File: src/rtl/hazard_pkg.sv
// Shared widths, bypass encodings and shadow-stage entry type for the hazard unit.
package hazard_pkg;

  localparam int TIME_W = 3;
  localparam int REG_W  = 5;

  localparam logic [1:0] FWD_RF = 2'd0;
  localparam logic [1:0] FWD_E  = 2'd1;
  localparam logic [1:0] FWD_M  = 2'd2;
  localparam logic [1:0] FWD_W  = 2'd3;

  localparam logic [TIME_W-1:0] TUSE_NONE = 3'd7;

  typedef struct packed {
    logic [REG_W-1:0]  waddr;
    logic [TIME_W-1:0] tnew;
    logic [REG_W-1:0]  raddr0;
    logic [REG_W-1:0]  raddr1;
  } stage_t;

  // Tnew counts down one per stage and sticks at zero.
  function automatic logic [TIME_W-1:0] tnew_dec(input logic [TIME_W-1:0] t);
    return (t == '0) ? '0 : t - 1'b1;
  endfunction

endpackage

File: src/rtl/hazard_match.sv
// One consumer operand against one producer stage: stall request and bypass-ready flags.
module hazard_match
  import hazard_pkg::*;
(
  input  logic [REG_W-1:0]  raddr_i,
  input  logic [REG_W-1:0]  waddr_i,
  input  logic [TIME_W-1:0] tnew_i,
  input  logic [TIME_W-1:0] tuse_i,
  output logic              need_stall_o,
  output logic              can_fwd_o
);

  logic hit;

  // A nonzero raddr that matches also implies waddr != $0.
  assign hit          = (raddr_i != '0) && (raddr_i == waddr_i);
  assign need_stall_o = hit && (tuse_i != TUSE_NONE) && (tnew_i > tuse_i);
  assign can_fwd_o    = hit && (tnew_i == '0);

endmodule

File: src/rtl/hazard_ctrl.sv
// Stall and bypass-select generation from a shadow E/M/W pipeline of {waddr, tnew, raddr}.
// Optional HAZARD_PERF_EN adds a saturating stall-cycle counter on stall_cnt.
module hazard_ctrl
  import hazard_pkg::*;
(
  input  logic              clk,
  input  logic              reset,
  input  logic [REG_W-1:0]  d_raddr0,
  input  logic [REG_W-1:0]  d_raddr1,
  input  logic [TIME_W-1:0] d_tuse0,
  input  logic [TIME_W-1:0] d_tuse1,
  input  logic [REG_W-1:0]  d_waddr,
  input  logic [TIME_W-1:0] d_tnew,
  output logic              stall,
  output logic [1:0]        fwd_d0,
  output logic [1:0]        fwd_d1,
  output logic [1:0]        fwd_e0,
  output logic [1:0]        fwd_e1,
  output logic [1:0]        fwd_m1
`ifdef HAZARD_PERF_EN
  ,
  output logic [31:0]       stall_cnt
`endif
);

  stage_t             e_q, e_d;
  logic [REG_W-1:0]   m_waddr_q, m_raddr1_q, w_waddr_q;
  logic [TIME_W-1:0]  m_tnew_q;

  // Producer views, index 0=E, 1=M, 2=W (W result always ready).
  logic [2:0][REG_W-1:0]  st_waddr;
  logic [2:0][TIME_W-1:0] st_tnew;
  assign st_waddr = {w_waddr_q, m_waddr_q, e_q.waddr};
  assign st_tnew  = {{TIME_W{1'b0}}, m_tnew_q, e_q.tnew};

  logic [1:0][REG_W-1:0]  d_raddr, e_raddr;
  logic [1:0][TIME_W-1:0] d_tuse;
  assign d_raddr = {d_raddr1, d_raddr0};
  assign d_tuse  = {d_tuse1, d_tuse0};
  assign e_raddr = {e_q.raddr1, e_q.raddr0};

  logic [1:0][2:0] d_stall, d_fwd;
  logic [1:0][1:0] e_stall, e_fwd;
  logic            m_stall, m_fwd;

  for (genvar op = 0; op < 2; op++) begin : g_op
    for (genvar st = 0; st < 3; st++) begin : g_d
      hazard_match u_d (
        .raddr_i     (d_raddr[op]),
        .waddr_i     (st_waddr[st]),
        .tnew_i      (st_tnew[st]),
        .tuse_i      (d_tuse[op]),
        .need_stall_o(d_stall[op][st]),
        .can_fwd_o   (d_fwd[op][st])
      );
    end
    for (genvar st = 0; st < 2; st++) begin : g_e
      hazard_match u_e (
        .raddr_i     (e_raddr[op]),
        .waddr_i     (st_waddr[st+1]),
        .tnew_i      (st_tnew[st+1]),
        .tuse_i      (TUSE_NONE),
        .need_stall_o(e_stall[op][st]),
        .can_fwd_o   (e_fwd[op][st])
      );
    end
  end

  hazard_match u_m (
    .raddr_i     (m_raddr1_q),
    .waddr_i     (w_waddr_q),
    .tnew_i      ({TIME_W{1'b0}}),
    .tuse_i      (TUSE_NONE),
    .need_stall_o(m_stall),
    .can_fwd_o   (m_fwd)
  );

  // E/M consumers pass TUSE_NONE, so their stall terms are constant 0.
  assign stall = (|d_stall) | (|e_stall) | m_stall;

  logic [1:0][1:0] fwd_d_v, fwd_e_v;
  always_comb begin
    fwd_d_v = '0;
    fwd_e_v = '0;
    for (int op = 0; op < 2; op++) begin
      if      (d_fwd[op][0]) fwd_d_v[op] = FWD_E;
      else if (d_fwd[op][1]) fwd_d_v[op] = FWD_M;
      else if (d_fwd[op][2]) fwd_d_v[op] = FWD_W;
      if      (e_fwd[op][0]) fwd_e_v[op] = FWD_M;
      else if (e_fwd[op][1]) fwd_e_v[op] = FWD_W;
    end
  end

  assign fwd_d0 = fwd_d_v[0];
  assign fwd_d1 = fwd_d_v[1];
  assign fwd_e0 = fwd_e_v[0];
  assign fwd_e1 = fwd_e_v[1];
  assign fwd_m1 = m_fwd ? FWD_W : FWD_RF;

  always_comb begin
    e_d = '0;
    if (!stall) begin
      e_d.waddr  = d_waddr;
      e_d.tnew   = d_tnew;
      e_d.raddr0 = d_raddr0;
      e_d.raddr1 = d_raddr1;
    end
  end

  always_ff @(posedge clk) begin
    if (reset) begin
      e_q        <= '0;
      m_waddr_q  <= '0;
      m_tnew_q   <= '0;
      m_raddr1_q <= '0;
      w_waddr_q  <= '0;
    end else begin
      e_q        <= e_d;
      m_waddr_q  <= e_q.waddr;
      m_tnew_q   <= tnew_dec(e_q.tnew);
      m_raddr1_q <= e_q.raddr1;
      w_waddr_q  <= m_waddr_q;
    end
  end

`ifdef HAZARD_PERF_EN
  logic [31:0] stall_cnt_q, stall_cnt_d;
  always_comb begin
    stall_cnt_d = stall_cnt_q;
    if (stall && (stall_cnt_q != 32'hFFFF_FFFF)) stall_cnt_d = stall_cnt_q + 32'd1;
  end
  always_ff @(posedge clk) begin
    if (reset) stall_cnt_q <= '0;
    else       stall_cnt_q <= stall_cnt_d;
  end
  assign stall_cnt = stall_cnt_q;
`endif

endmodule

File: config.mk
export PLATFORM = asap7
export DESIGN_NAME = hazard_ctrl
export DESIGN_NICKNAME = d
export VERILOG_FILES = /design/src/rtl/hazard_pkg.sv /design/src/rtl/hazard_match.sv /design/src/rtl/hazard_ctrl.sv
export SDC_FILE = /design/constraint.sdc
export NUM_CORES = 1
export LEC_CHECK = 0
export ABC_AREA = 1
export BUFFER_PORTS_ARGS = -buffer_cell BUFx2_ASAP7_75t_R
export CAP_MARGIN = 20
export CORE_MARGIN = 1.5
export CORE_UTILIZATION = 45
export CORNER = WC
export CTS_CLUSTER_SIZE = 20
export DETAILED_ROUTE_END_ITERATION = 7
export PLACE_DENSITY = 0.66
export SYNTH_ARGS = -nofsm -noshare
export SYNTH_HDL_FRONTEND = slang
export SYNTH_SLANG_ARGS = --single-unit
export TNS_END_PERCENT = 50
File: constraint.sdc
# times in ps, capacitances in fF
create_clock -name clk -period 430 [get_ports clk]
set_input_delay 21.5 -clock clk [delete_from_list [all_inputs] [get_ports clk]]
set_output_delay 21.5 -clock clk [all_outputs]
set_load 2 [all_outputs]
=== Yosys cells after proc, flatten, opt, wreduce, memory -nomap -nowiden ===
Index checks and enable logic that the tools add are counted.

* Word-level logic and storage cells: 78
* Bits in read-only memories: 0
* Input bits: 26
* Memories kept: 0
* Flip-flop bits (word level): 36
* Latch bits: 0
* Output and inout port bits: 11
* Bits in writable memories: 0

* Add/subtract/negate cells: 1
* Eq/ne operators: 13
* Multipliers: 0
* Mux-type cells: 11
* Reductions and logical operators: 39
* Bitwise operators: 0
* Div/mod/pow operators: 0
* Order comparisons: 6
* Shift-type cells: 0

{| class="wikitable"
|+ Operators with widths
! cell !! number
|-
| equality test 5 bit || 11
|-
| logical AND 1 bit || 29
|-
| nonzero test 5 bit || 5
|-
| 2-to-1 mux 2 bit || 11
|-
| > comparator 3 bit || 4
|-
| OR reduction 7 bit || 1
|-
| > comparator 1 x 3 -> 1 bit (first input constant) || 2
|-
| logical NOT 3 bit || 2
|-
| != test 3 bit (second input constant) || 2
|-
| OR reduction 6 bit || 1
|-
| subtractor 3 x 1 -> 3 bit (second input constant) || 1
|-
| OR reduction 2 bit || 1
|}

=== Logic depth before layout (Yosys ltp) ===
Gate-level depths: netlist of the first run.

* Word-level depth: 5
* Mapped depth: 9
* Depth with buffers taken out: 7

=== By module ===
From an unflattened synthesis of the first run, not the netlist that was laid out.

* Cell total of the unflattened synthesis: 450
* Area total of the unflattened synthesis: 51.365 sq um

{| class="wikitable"
|+ By module, submodules not included
! module !! times used !! area each (sq um) !! cells each !! seq. area each (sq um)
|-
| hazard_match || 11 || 2.829 || 26 || 0.000
|-
| hazard_ctrl || 1 || 20.252 || 164 || 10.498
|}

=== Least setup slack after synthesis of the first run ===
OpenSTA, ideal clock, no wires.

* Kind: register -> register
* From: register m_waddr_q[4]
* To: register e_q[10] in the netlist's numbering
* Required time: 420.5 ps
* Data arrival time: 377.7 ps
* Period minus slack after synthesis: 387.2 ps
* Cell stages (with the launch flop): 9
* Path slack: 42.8 ps
* Buffers on the path: 1
* Setup time: 9.5 ps
* Path through: DFFHQNx1 -> XNOR2x2 -> NOR2x2 -> NAND2x2 -> NOR3x2 -> NOR2x2 -> NAND3x2 -> BUFx12f -> NOR2x2

* Cells in the longest elaborated chain, start to end: 5
* Elaborated cells on any way between the ends: 9
* Classes of those cells: eq/ne (2); reduce/logical (7)

{| class="wikitable"
|+ RTL lines
! item !! line !! text
|-
| start, declared || hazard_ctrl.sv:27 || <nowiki>logic [REG_W-1:0] m_waddr_q, m_raddr1_q, w_waddr_q;</nowiki>
|-
| start signal, assigned || hazard_ctrl.sv:119 || <nowiki>m_waddr_q <= e_q.waddr;</nowiki>
|-
| equality test 5 bit || hazard_match.sv:16 || <nowiki>assign hit = (raddr_i != '0) && (raddr_i == waddr_i);</nowiki>
|-
| logical AND 1 bit || hazard_match.sv:16 ||
|-
| logical AND 1 bit (2 in a row) || hazard_match.sv:17 || <nowiki>assign need_stall_o = hit && (tuse_i != TUSE_NONE) && (tnew_i > tuse_i);</nowiki>
|-
| OR reduction 7 bit (no source line) * || -- ||
|-
| end signal, assigned || hazard_ctrl.sv:112 || <nowiki>e_q <= '0;</nowiki>
|-
| end signal, assigned || hazard_ctrl.sv:118 || <nowiki>e_q <= e_d;</nowiki>
|-
| end, declared || hazard_ctrl.sv:26 || <nowiki>stage_t e_q, e_d;</nowiki>
|}

Every way passes the cells marked *; elsewhere a longest branch is shown, timed or not.
A chain may end at the register's enable or synchronous reset.

=== Final worst setup path of the first run ===
* From: register m_waddr_q[4]
* To: output port fwd_d0[1]

* Cells in the longest elaborated chain, start to end: 5

{| class="wikitable"
|+ RTL lines
! item !! line !! text
|-
| equality test 5 bit || hazard_match.sv:16 ||
|-
| logical AND 1 bit || hazard_match.sv:16 ||
|-
| logical AND 1 bit || hazard_match.sv:18 || <nowiki>assign can_fwd_o = hit && (tnew_i == '0);</nowiki>
|-
| 2-to-1 mux 2 bit || hazard_ctrl.sv:87 || <nowiki>else if (d_fwd[op][1]) fwd_d_v[op] = FWD_M;</nowiki>
|-
| 2-to-1 mux 2 bit || hazard_ctrl.sv:86 || <nowiki>if (d_fwd[op][0]) fwd_d_v[op] = FWD_E;</nowiki>
|-
| end, declared || hazard_ctrl.sv:15 || <nowiki>output logic [1:0] fwd_d0,</nowiki>
|}

No other way between the ends.

==> out/qor.csv, run 1 <==
metric;value;unit
Post-Route Utilization;0.583;
die width;12.1;µm
total global routing overflow;0;
HP Class;in -> reg;
largest net degree at the start of global routing;16;
ant diodes;0;
dominant cell type by area after synthesis;DFFHQNx1;
Synth Net Count;299;
Clock Pin Slew Worst Setup and Hold Paths;57;ps
CTS tree;done;
initial core utilization;0.463;
Vias;2314;
share of cells above drive strength 1;0.569;
Register Area;10.5;µm²
area share of fa/ha/maj cells after synthesis;0;
final worst slack;-18.8;ps
Post-Place Cells;372;
max-slew violation count;0;
Post-Route WL;648;µm
Core Area;80.8;µm²
critical path startpoint category;flop;
number of global-route vias before repair;2304;
Die Y;12.1;µm
Overall Power;0.000213;W
Clock Latency Late Sink;81;ps
complex-gate fraction of the synthesized area;0.0721;
first-pass GRT wire length;1.05;mm
Reg2Reg Depth;10;
Fin. Hold Viols;0;
Fin Clk Skew;9.08;ps
Mapped Cells;273;
DRT antenna net count;0;
H-tree Lvls;2;
Synth area leaders;DFFHQNx1, XNOR2x2, NOR2x1;
unrepaired setup endpoints after global routing;true;
number of DRC markers in iteration 0;38;
Die Area;147;µm²
Lkg Pwr;553;nW
area grow syn2layout;25.9;%
Syn. warnings;1;
xor-xnor portion of the synthesized cell area;0.219;
Routability Congestion;0.512;
FF+latch count, synth;36;
failing checks;negative setup slack;
DRC violations left;0;
Clock Sink Count;36;
CTS buffer count;5;
Tightest Pin Transition;132;ps
worst hold path stage count;4;
Mapped Area;37.4;µm²
final std cells w/o fill;428;
post-detail-place hpwl;510;µm
Final Setup Violations;8;
Root Buffer;BUFx2;
fin crit share;1.04;
Layout fillers;403;
DR vias/cell;5.41;
status;complete, but fails checks;
Top-Level Pins;37;
largest family of logic cells by synthesized area;simple AND/OR/NAND/NOR gates;
Cell variety after synth;31;
Clock Path Buffers;2;
Setup CP Type;reg -> out;
multi-input logic area;24.0;µm²
final net count;387;
top cell type's share of synthesized area;0.280;
PD cells;4520;mW/mm²
share of the yosys chip area belonging to registers;0.280;
Rows;33;
First-pass DRT Iterations;2;
CP Data Arrival Time;427;ps
relative slew slack;0.587;
WL per Instance;1.51;µm
Max Freq;2.23;GHz
GRT Util Overall;0.0556;
Final min period;449;ps
crit path max fanout;2;
Max-cap violations;0;
VDD IR max;0.00183;V
Place WS;34.0;ps
Worst EP required;409;ps
crit path capture type;primary output;
Syn Area/Cell;0.137;µm²
worst-case hold slack;8.15;ps
Simple-Gate Fraction of Synth Area;0.343;
port bufs;36;
## power by group
part / internal (W) / total [W] / switching, W
logic: 0.0000349 / 0.0000641 / 0.0000287
clock network: 0.0000359 / 0.0000631 / 0.0000271
registers: 0.0000810 / 0.0000858 / 0.00000471
## synth_stat cells
cell type   n
NOR2x1     38
DFFHQNx1   36
INVx1      36
XNOR2x2    35
XOR2x2     16
NOR2x2     15
AND2x2     12
NAND2x1    11
BUFx2       9
AND3x1      8
AOI21x1     6
NAND3x2     5
OAI21x1     5
OAI22x1     4
AND4x1      3
AOI22x1     3
BUFx3       3
NAND2x2     3
NAND3x1     3
NOR3x2      3
OA21x2      3
OR3x1       3
OR4x1       3
AND5x1      2
BUFx6f      2
AO21x1      1
BUFx12f     1
BUFx4f      1
INVx2       1
NOR3x1      1
OR2x2       1
## cell type report
type                    instances  share of cell area
flip-flops and latches         36               0.223
clock inverters                 1             0.00155
clock buffers                   7              0.0213
multi-input cells             184               0.509
inverters                      37              0.0356
repair buffers                 97               0.168
well taps                      66              0.0408
## timing repair
action                                 in CTS  in global routing
endpoints found under the hold margin      21                  0
setup endpoints to repair                   9                 11
setup buffers                               8                 13
resized for setup                          17                 14
hold buffers                               27                  0
gates cloned                                0                  0
pin swaps                                  11                 13
## critical path, cell delays in order, from the launching register on
cell and delay, ps:
DFFHQNx1 97, BUFx3 37, XNOR2x2 58, NOR2x2 20
NAND2x2 20, NOR2x1 17, AND2x2 36, INVx2 12
AOI21x1 16, BUFx3 31
## routing by layer
metal | share of wire | routed length [µm] | global-route usage | up-vias
M1 | - | - | - | 1002
M2 | 0.42 | 275 | 0.126 | 1208
M6 | 0 | 0 | 0 | 0
M7 | 0 | 0 | 0 | -
M4 | 0.056 | 36 | 0.0167 | 22
M3 | 0.49 | 315 | 0.110 | 82
M5 | 0.031 | 20 | 0.0169 | 0
## registers in the layout, indices dropped and copies added (netlist names)
| signal | count |
|---|---|
| e_q | 18 |
| m_raddr1_q | 5 |
| m_tnew_q | 3 |
| m_waddr_q | 5 |
| w_waddr_q | 5 |
## placed cells by master (no fill, tap or decap), types with 2 or more instances in the layout
cell / Yosys / routed
AND2x2: 12 / 12
INVx2: 1 / 4
NOR2x1: 38 / 38
NAND3x1: 3 / 2
OR4x1: 3 / 3
BUFx6f: 2 / 7
AOI21x1: 6 / 6
NOR3x2: 3 / 3
AOI22x1: 3 / 3
INVx1: 36 / 33
BUFx2: 9 / 72
XNOR2x2: 35 / 35
NAND2x1: 11 / 11
XOR2x2: 16 / 16
AND3x1: 8 / 8
OA21x2: 3 / 3
DFFHQNx1: 36 / 34
NAND3x2: 5 / 6
NAND2x2: 3 / 3
NOR2x2: 15 / 15
OAI22x1: 4 / 4
OAI21x1: 5 / 5
OR3x1: 3 / 3
DFFHQNx2: 0 / 2
BUFx3: 3 / 23
AND4x1: 3 / 3
## kinds of logic after synthesis
family / after synthesis
buffers and inverters: 53
DFF: 36
AOI/OAI and AO/OA: 22
and+or+nand+nor: 111
xor gates and xnor gates: 51
## path summary, 6_finish.rpt
path / startpoint / endpoint / slack [ps]
worst max-delay path: m_waddr_q[4] / fwd_d0[1] / -19
worst min register to register: e_q[17] / m_waddr_q[4] / 86
worst max register to register: m_waddr_q[4] / e_q[13] / 0.7
worst min-delay path: d_raddr0[2] / e_q[7] / 8
## stage by stage
step | TNS [ps] | cell area, µm²
final | -101 | 47.1
after global routing | -375 | 47.1
after CTS | -117 | 45.7
after detailed placement | 0 | 41.5
after global placement | 0 | 41.5
after floorplan | 0 | 37.4
No activity file was read; power rests on OpenSTA's default activity.
==> run 2, diff against run 1 <==
Settings changed: CELL_PAD_IN_SITES_DETAIL_PLACEMENT from default to 0, CELL_PAD_IN_SITES_GLOBAL_PLACEMENT from default to 2, CORE_UTILIZATION 45 to 38, PLACE_DENSITY 0.66 to default, PLACE_DENSITY_LB_ADDON from default to 0.1, SYNTH_HIERARCHICAL from default to 1, SYNTH_MINIMUM_KEEP_SIZE from default to 0.
==> run 2 against run 1 <==
Effect of this change: the run still ends with negative setup slack unresolved; cell count is 60% higher; non-clock buffer count fell by 7; sequential power grew 13%; die area increased by 46%; sequential share of layout area down 6.0 points; register-to-register slack worse by 9 ps; setup slack improved by 3.1 ps; design area increased by 37%; flip-flop and latch count did not move; utilization is 9.4 points lower; critical endpoint is now stall; largest cell class unchanged; highest routed layer unchanged.
==> out/qor.csv, run 2 <==
metric;value;unit;change
status;complete, but fails checks;;unchanged
failing checks;negative setup slack;;unchanged
Cell variety after synth;24;;was 31
CTS tree;done;;unchanged
post-detail-place hpwl;770;µm;was 510 µm
Die Area;214;µm²;was 147 µm²
Top-Level Pins;37;;unchanged
commonest non-fill, non-tap cells in the layout;INVx1, BUFx2, NOR2x1;;was BUFx2, NOR2x1, XNOR2x2
crit path cell chain;INVx2 -> XOR2x2 -> NOR2x2 -> NAND2x2 -> NOR3x1 -> NOR2x2 -> NAND2x2 -> NOR2x2 -> NAND2x2 -> BUFx6f;;was BUFx3 -> XNOR2x2 -> NOR2x2 -> NAND2x2 -> NOR2x1 -> AND2x2 -> INVx2 -> AOI21x1 -> BUFx3
Clock Sink Count;36;;unchanged
Syn. warnings;43;;was 1
Max Freq;2.24;GHz;was 2.23 GHz
Mapped Area;51.4;µm²;was 37.4 µm²
setup tns final;-106;ps;was -101 ps
Mapped Cells;450;;was 273
Vias;3378;;was 2314
ant diodes;0;;unchanged
Post-synth ARST share;0;;unchanged
Tightest Pin Transition;138;ps;was 132 ps
crit path max fanout;2;;unchanged
GRT Util Overall;0.0538;;was 0.0556
register name with the most flops;e_q;;unchanged
Fin. Hold Viols;0;;unchanged
Synth area leaders;DFFHQNx1, XOR2x2, NOR2x1;;was DFFHQNx1, XNOR2x2, NOR2x1
Lkg Pwr;726;nW;was 553 nW
critical path startpoint category;flop;;unchanged
area grow syn2layout;25.5;%;was 25.9%
fin crit share;1.04;;about the same
Routability Congestion;0.513;;was 0.512
share of cells above drive strength 1;0.391;;was 0.569
Fin Clk Skew;6.73;ps;was 9.08 ps
number of global-route vias before repair;3262;;was 2304
DRT antenna net count;0;;unchanged
CP Data Arrival Time;424;ps;was 427 ps
top cell type's share of synthesized area;0.204;;was 0.280
Die Y;14.6;µm;was 12.1 µm
largest net degree at the start of global routing;16;;unchanged
first-pass GRT wire length;1.45;mm;was 1.05 mm
Post-Place Cells;637;;was 372
Final Setup Violations;13;;was 8
Post-Route Utilization;0.489;;was 0.583
number of DRC markers in iteration 0;22;;was 38
DR WL M3;459;µm;was 315 µm
CP max stage delay;89;ps;was 97 ps
wire length on M2;372;µm;was 275 µm
FF+latch count, synth;36;;unchanged
Core Area;132;µm²;was 80.8 µm²
Clock Latency Late Sink;83;ps;was 81 ps
share of the yosys chip area belonging to registers;0.204;;was 0.280
dominant cell type by area after synthesis;DFFHQNx1;;unchanged
Worst EP required;409;ps;about the same
DRC violations left;0;;unchanged
final worst slack;-15.7;ps;was -18.8 ps
total global routing overflow;0;;unchanged
final net count;626;;was 387
Clock Path Buffers;2;;unchanged
Rows;42;;was 33
most common cell after layout, fill and taps aside;INVx1;;was BUFx2
max-slew violation count;0;;unchanged
Root Buffer;BUFx4;;was BUFx2
critical path's slowest cell;DFFHQNx1;;unchanged
initial core utilization;0.390;;was 0.463
Clock Pin Slew Worst Setup and Hold Paths;39;ps;was 57 ps
Overall Power;0.000330;W;was 0.000213 W
max reg flops;18;;unchanged
HP Class;in -> reg;;unchanged
count leader, synth;INVx1;;was NOR2x1
relative slew slack;0.567;;was 0.587
Final min period;446;ps;was 449 ps
VDD IR max;0.00224;V;was 0.00183 V
H-tree Lvls;2;;unchanged
Most used DFF post-synth;DFFHQNx1;;unchanged
worst-case hold slack;3.83;ps;was 8.15 ps
die width;14.6;µm;was 12.1 µm
unrepaired setup endpoints after global routing;true;;unchanged
Syn Area/Cell;0.114;µm²;was 0.137 µm²
Commonest cells post-synth;INVx1, NOR2x1, NAND2x1, XOR2x2;;was NOR2x1, DFFHQNx1, INVx1, XNOR2x2, XOR2x2
CTS buffer count;5;;unchanged
Post-Route WL;903;µm;was 648 µm
DR vias/cell;4.93;;was 5.41
PD cells;5120;mW/mm²;was 4520 mW/mm²
First-pass DRT Iterations;2;;unchanged
final std cells w/o fill;685;;was 428
routed wl M4;39;µm;was 36 µm
crit path capture type;primary output;;unchanged
Max-cap violations;0;;unchanged
WL per Instance;1.32;µm;was 1.51 µm
Setup CP Type;reg -> out;;unchanged
port bufs;36;;unchanged
-- run 2: cell types whose count changed after synthesis, sizes merged, moves of 5 or more --
cell	previous run	this run
INV	37	107
AOI21	6	22
AOI22	3	11
NAND2	14	59
OR3	3	11
NAND3	8	1
NOR2	53	108
NOR3	4	22
BUF	16	5
XOR2	16	44
AND3	8	1
XNOR2	35	0
OAI21	5	0
-- run 2: per-stage QoR --
step | area (µm²) | setup WS (ps)
after global routing | 64.4 | -30.9
after global placement | 59.6 | 19.1
final | 64.4 | -15.7
after floorplan | 53.9 | 6.70
after detailed placement | 59.6 | 17.1
after CTS | 63.8 | -17.0
-- run 2: critical path: cells and delay by family (launching register included) --
family	cells	cell delay (ps)
XOR/XNOR	1	56
buffers and inverters	2	47
flip-flops	1	89
AND/OR/NAND/NOR	7	149
-- run 2: cells by family (layout without fill, tap and decap cells) --
family / after synthesis / in the layout / share of synthesized area
simple gates: 217 / 217 / 0.462
flops: 36 / 36 / 0.204
xor+xnor: 44 / 44 / 0.137
buf+inv: 112 / 205 / 0.102
other cells: 2 / 60 / 0.00170
compound gates: 39 / 39 / 0.0925
-- run 2: what timing repair did --
action,4_1_cts,5_1_grt
gates resized for setup,37,7
hold buffers,25,2
pin swaps,17,10
endpoints found under the setup margin,9,27
setup buffers,9,4
hold endpoints to repair,18,2
-- run 2: worst paths after layout --
path	start	to	slack, ps	cells past startpoint
worst min-delay path	reset	m_tnew_q[2]	4	4
worst max-delay path	e_q[15]	stall	-16	10
worst min register to register	e_q[17]	m_waddr_q[4]	80	1
worst max register to register	e_q[15]	e_q[3]	-9	12
-- run 2: layout make-up --
type / count / area, µm²
clock inverters: 1 / 0.117
clock buffers: 7 / 0.831
fillers: 780 / 67.2
well taps: 84 / 2.45
repair buffers: 90 / 7.32
multi-input cells: 300 / 35.6
inverters: 107 / 5.03
tie cells: 60 / 2.62
flip-flops and latches: 36 / 10.5
-- run 2: power breakdown --
group	internal [W]	total (W)	switching, W
Combinational	0.0000793	0.000175	0.0000955
Sequential	0.0000920	0.0000971	0.00000496
Clock	0.0000288	0.0000578	0.0000290
-- run 2: per-layer routing --
metal | vias to the layer above | part of all wire | track usage
M1 | 1559 | - | -
M2 | 1714 | 0.41 | 0.117
M3 | 79 | 0.51 | 0.114
M4 | 26 | 0.043 | 0.0146
M5 | 0 | 0.034 | 0.0148
M6 | 0 | 0 | 0
M7 | - | 0 | 0
==> run 3, diff against run 2 <==
Settings changed: ABC_AREA 1 to default, CORE_UTILIZATION 38 to 39, CTS_BUF_LIST from default to BUFx4_ASAP7_75t_R.
==> run 3 against run 2 <==
Effect of this change: the flow still finishes with violations (negative setup slack); via count down 8.1%; utilization is 4.4 points higher; flip-flop and latch count did not move; largest cell class unchanged.
==> out/qor.csv, run 3 <==
metric;value;unit;change
status;complete, but fails checks;;unchanged
failing checks;negative setup slack;;unchanged
Clock Power Share;0.186;;was 0.175
Cell variety after synth;28;;was 24
Syn Area/Cell;0.120;µm²;was 0.114 µm²
Routability Congestion;0.504;;was 0.513
DRC violations left;0;;unchanged
commonest non-fill, non-tap cells in the layout;BUFx2, INVx1, TIELOx1;;was INVx1, BUFx2, NOR2x1
fin crit share;1.13;;was 1.04
Final min period;486;ps;was 446 ps
CP Data Arrival Time;465;ps;was 424 ps
reg-to-reg endpoint;e_q[7];;was e_q[3]
Core Area;101;µm²;was 132 µm²
critical path startpoint category;flop;;unchanged
Reg2Reg Depth;9;;was 12
Commonest cells post-synth;INVx1, NOR2x1, DFFHQNx1, XOR2x2;;was INVx1, NOR2x1, NAND2x1, XOR2x2
Most used DFF post-synth;DFFHQNx1;;unchanged
share of cells above drive strength 1;0.435;;was 0.391
top cell type's share of synthesized area;0.258;;was 0.204
number of DRC markers in iteration 0;59;;was 22
Die Area;175;µm²;was 214 µm²
Post-synth ARST share;0;;unchanged
final net count;528;;was 626
most common cell after layout, fill and taps aside;BUFx2;;was INVx1
Tightest Pin Transition;223;ps;was 138 ps
Top-Level Pins;37;;unchanged
unrepaired setup endpoints after global routing;true;;unchanged
Clock Sink Count;36;;unchanged
CTS tree;done;;unchanged
worst hold path stage count;3;;was 4
Root Buffer;BUFx4;;unchanged
first-pass GRT wire length;1.33;mm;was 1.45 mm
max-slew violation count;0;;unchanged
Max Freq;2.06;GHz;was 2.24 GHz
worst-case hold slack;3.44;ps;was 3.83 ps
total global routing overflow;0;;unchanged
Syn. warnings;43;;unchanged
dominant cell type by area after synthesis;DFFHQNx1;;unchanged
Clock Path Buffers;2;;unchanged
Post-DP Area;50.4;µm²;was 59.6 µm²
reg2reg setup slack;-29;ps;was -9 ps
crit path capture type;primary output;;unchanged
Synth area leaders;DFFHQNx1, XOR2x2, INVx1;;was DFFHQNx1, XOR2x2, NOR2x1
CTS buffer count;5;;unchanged
Int Power;0.000166;W;was 0.000200 W
Max-cap violations;0;;unchanged
post-detail-place hpwl;659;µm;was 770 µm
DR vias/cell;5.38;;was 4.93
Post-Route WL;806;µm;was 903 µm
First-pass DRT Iterations;3;;was 2
H-tree Lvls;2;;unchanged
GRT Util Overall;0.0574;;was 0.0538
FF+latch count, synth;36;;unchanged
Comb pwr share;0.435;;was 0.531
PD cells;4600;mW/mm²;was 5120 mW/mm²
count leader, synth;INVx1;;unchanged
crit path max fanout;2;;unchanged
number of global-route vias before repair;2946;;was 3262
Setup CP Type;reg -> out;;unchanged
port bufs;36;;unchanged
WL per Instance;1.40;µm;was 1.32 µm
Worst EP required;409;ps;about the same
Clock Pin Slew Worst Setup and Hold Paths;35;ps;was 39 ps
relative slew slack;0.302;;was 0.567
Rows;37;;was 42
die width;13.2;µm;was 14.6 µm
register name with the most flops;e_q;;unchanged
Fin. Hold Viols;0;;unchanged
WHS Endpoint;e_q[2];;was m_tnew_q[2]
cell area after layout;54.1;µm²;was 64.4 µm²
final worst slack;-56.5;ps;was -15.7 ps
Hold Path Origin;d_raddr1[2];;was reset
share of the yosys chip area belonging to registers;0.258;;was 0.204
DRT antenna net count;0;;unchanged
sequential cell fraction of total power;0.378;;was 0.294
Mapped Area;40.7;µm²;was 51.4 µm²
initial core utilization;0.401;;was 0.390
largest net degree at the start of global routing;22;;was 16
Clock Latency Late Sink;80;ps;was 83 ps
worst r2r src;e_q[17];;was e_q[15]
ant diodes;0;;unchanged
Fin Clk Skew;5.23;ps;was 6.73 ps
HP Class;in -> reg;;unchanged
area grow syn2layout;33.0;%;was 25.5%
Die Y;13.2;µm;was 14.6 µm
Vias;3103;;was 3378
max reg flops;18;;unchanged
Mapped Cells;340;;was 450
VDD IR max;0.00147;V;was 0.00224 V
Lkg Pwr;632;nW;was 726 nW
Layout fillers;576;;was 780
net switching power;0.0000826;W;was 0.000129 W
Final Setup Violations;27;;was 13
Switching Share;0.332;;was 0.392
run 3: cell types whose count changed after synthesis, moves of 13 or more:
cell     change
NAND2x1     -45
NOR2x2      -35
NOR2x1      -34
NOR3x1      -21
INVx1       -19
NAND2x2     -13
OA211x2     +13
run 3: worst max path at each step:
stage,from,to,slack [ps],cells past startpoint
2_1_floorplan,m_waddr_q[4],e_q[10],-13,9
3_3_place_gp,e_q[13],e_q[16],-17,7
3_5_place_dp,e_q[13],e_q[13],-23,7
4_1_cts,m_waddr_q[1],stall,-60,7
5_1_grt,m_waddr_q[4],stall,-73,9
6_report,e_q[14],stall,-56,8
run 3: kinds of logic after synthesis:
logic type	after synthesis	synth area share
flip-flops	36	0.258
buffers and inverters	97	0.114
AND/OR/NAND/NOR	110	0.266
XOR/XNOR	44	0.177
other	2	0.00215
AO/OA/AOI/OAI	51	0.183
run 3: per-stage QoR:
stage	total power (W)	util	TNS, ps	cells	worst slack, ps
after CTS	0.000249	0.531	-834	576	-59.9
after detailed placement	0.000197	0.497	-339	539	-23.4
final	0.000249	0.533	-838	577	-56.5
after global placement	0.000196	0.497	-222	539	-16.8
after global routing	0.000258	0.533	-1278	577	-73.3
after floorplan	0.000176	-	-127	398	-12.9
run 3: power by group through the flow:
stage	Clock, W	Sequential [W]	Combinational, W
final	0.0000464	0.0000941	0.000108
after global routing	0.0000495	0.0000944	0.000114
after CTS	0.0000476	0.0000941	0.000108
after detailed placement	0	0.0000968	0.0000999
after global placement	0	0.0000967	0.0000993
after floorplan	0	0.0000969	0.0000793
run 3: cell type report:
class | instances | area [µm²] | share of cell area
multi-input cells | 205 | 25.7 | 0.475
flip-flops and latches | 36 | 10.5 | 0.194
repair buffers | 107 | 8.34 | 0.154
inverters | 87 | 4.04 | 0.0746
tie cells | 60 | 2.62 | 0.0485
well taps | 74 | 2.16 | 0.0399
clock buffers | 5 | 0.510 | 0.00943
clock inverters | 3 | 0.219 | 0.00404
run 3: repair_timing:
item / CTS / global route
setup endpoints to repair: 29 / 29
gates resized for setup: 29 / 4
hold buffers: 21 / 0
setup buffers: 8 / 1
hold endpoints to repair: 12 / 0
pin swaps: 13 / 6
run 3: worst max-delay path: stages, from the launching register on:
cell,delay (ps)
DFFHQNx1,90
INVx2,22
XOR2x2,43
OR5x1,86
AOI211x1,29
OR4x1,40
NOR2x2,25
NAND2x1,19
BUFx3,31
run 3: routing by layer:
layer | wire length [µm] | GRT usage | vias to the layer above
M7 | 0 | 0 | -
M6 | 0 | 0 | 0
M5 | 12 | 0.00944 | 0
M4 | 47 | 0.0168 | 17
M3 | 409 | 0.124 | 110
M2 | 336 | 0.126 | 1600
M1 | - | - | 1376
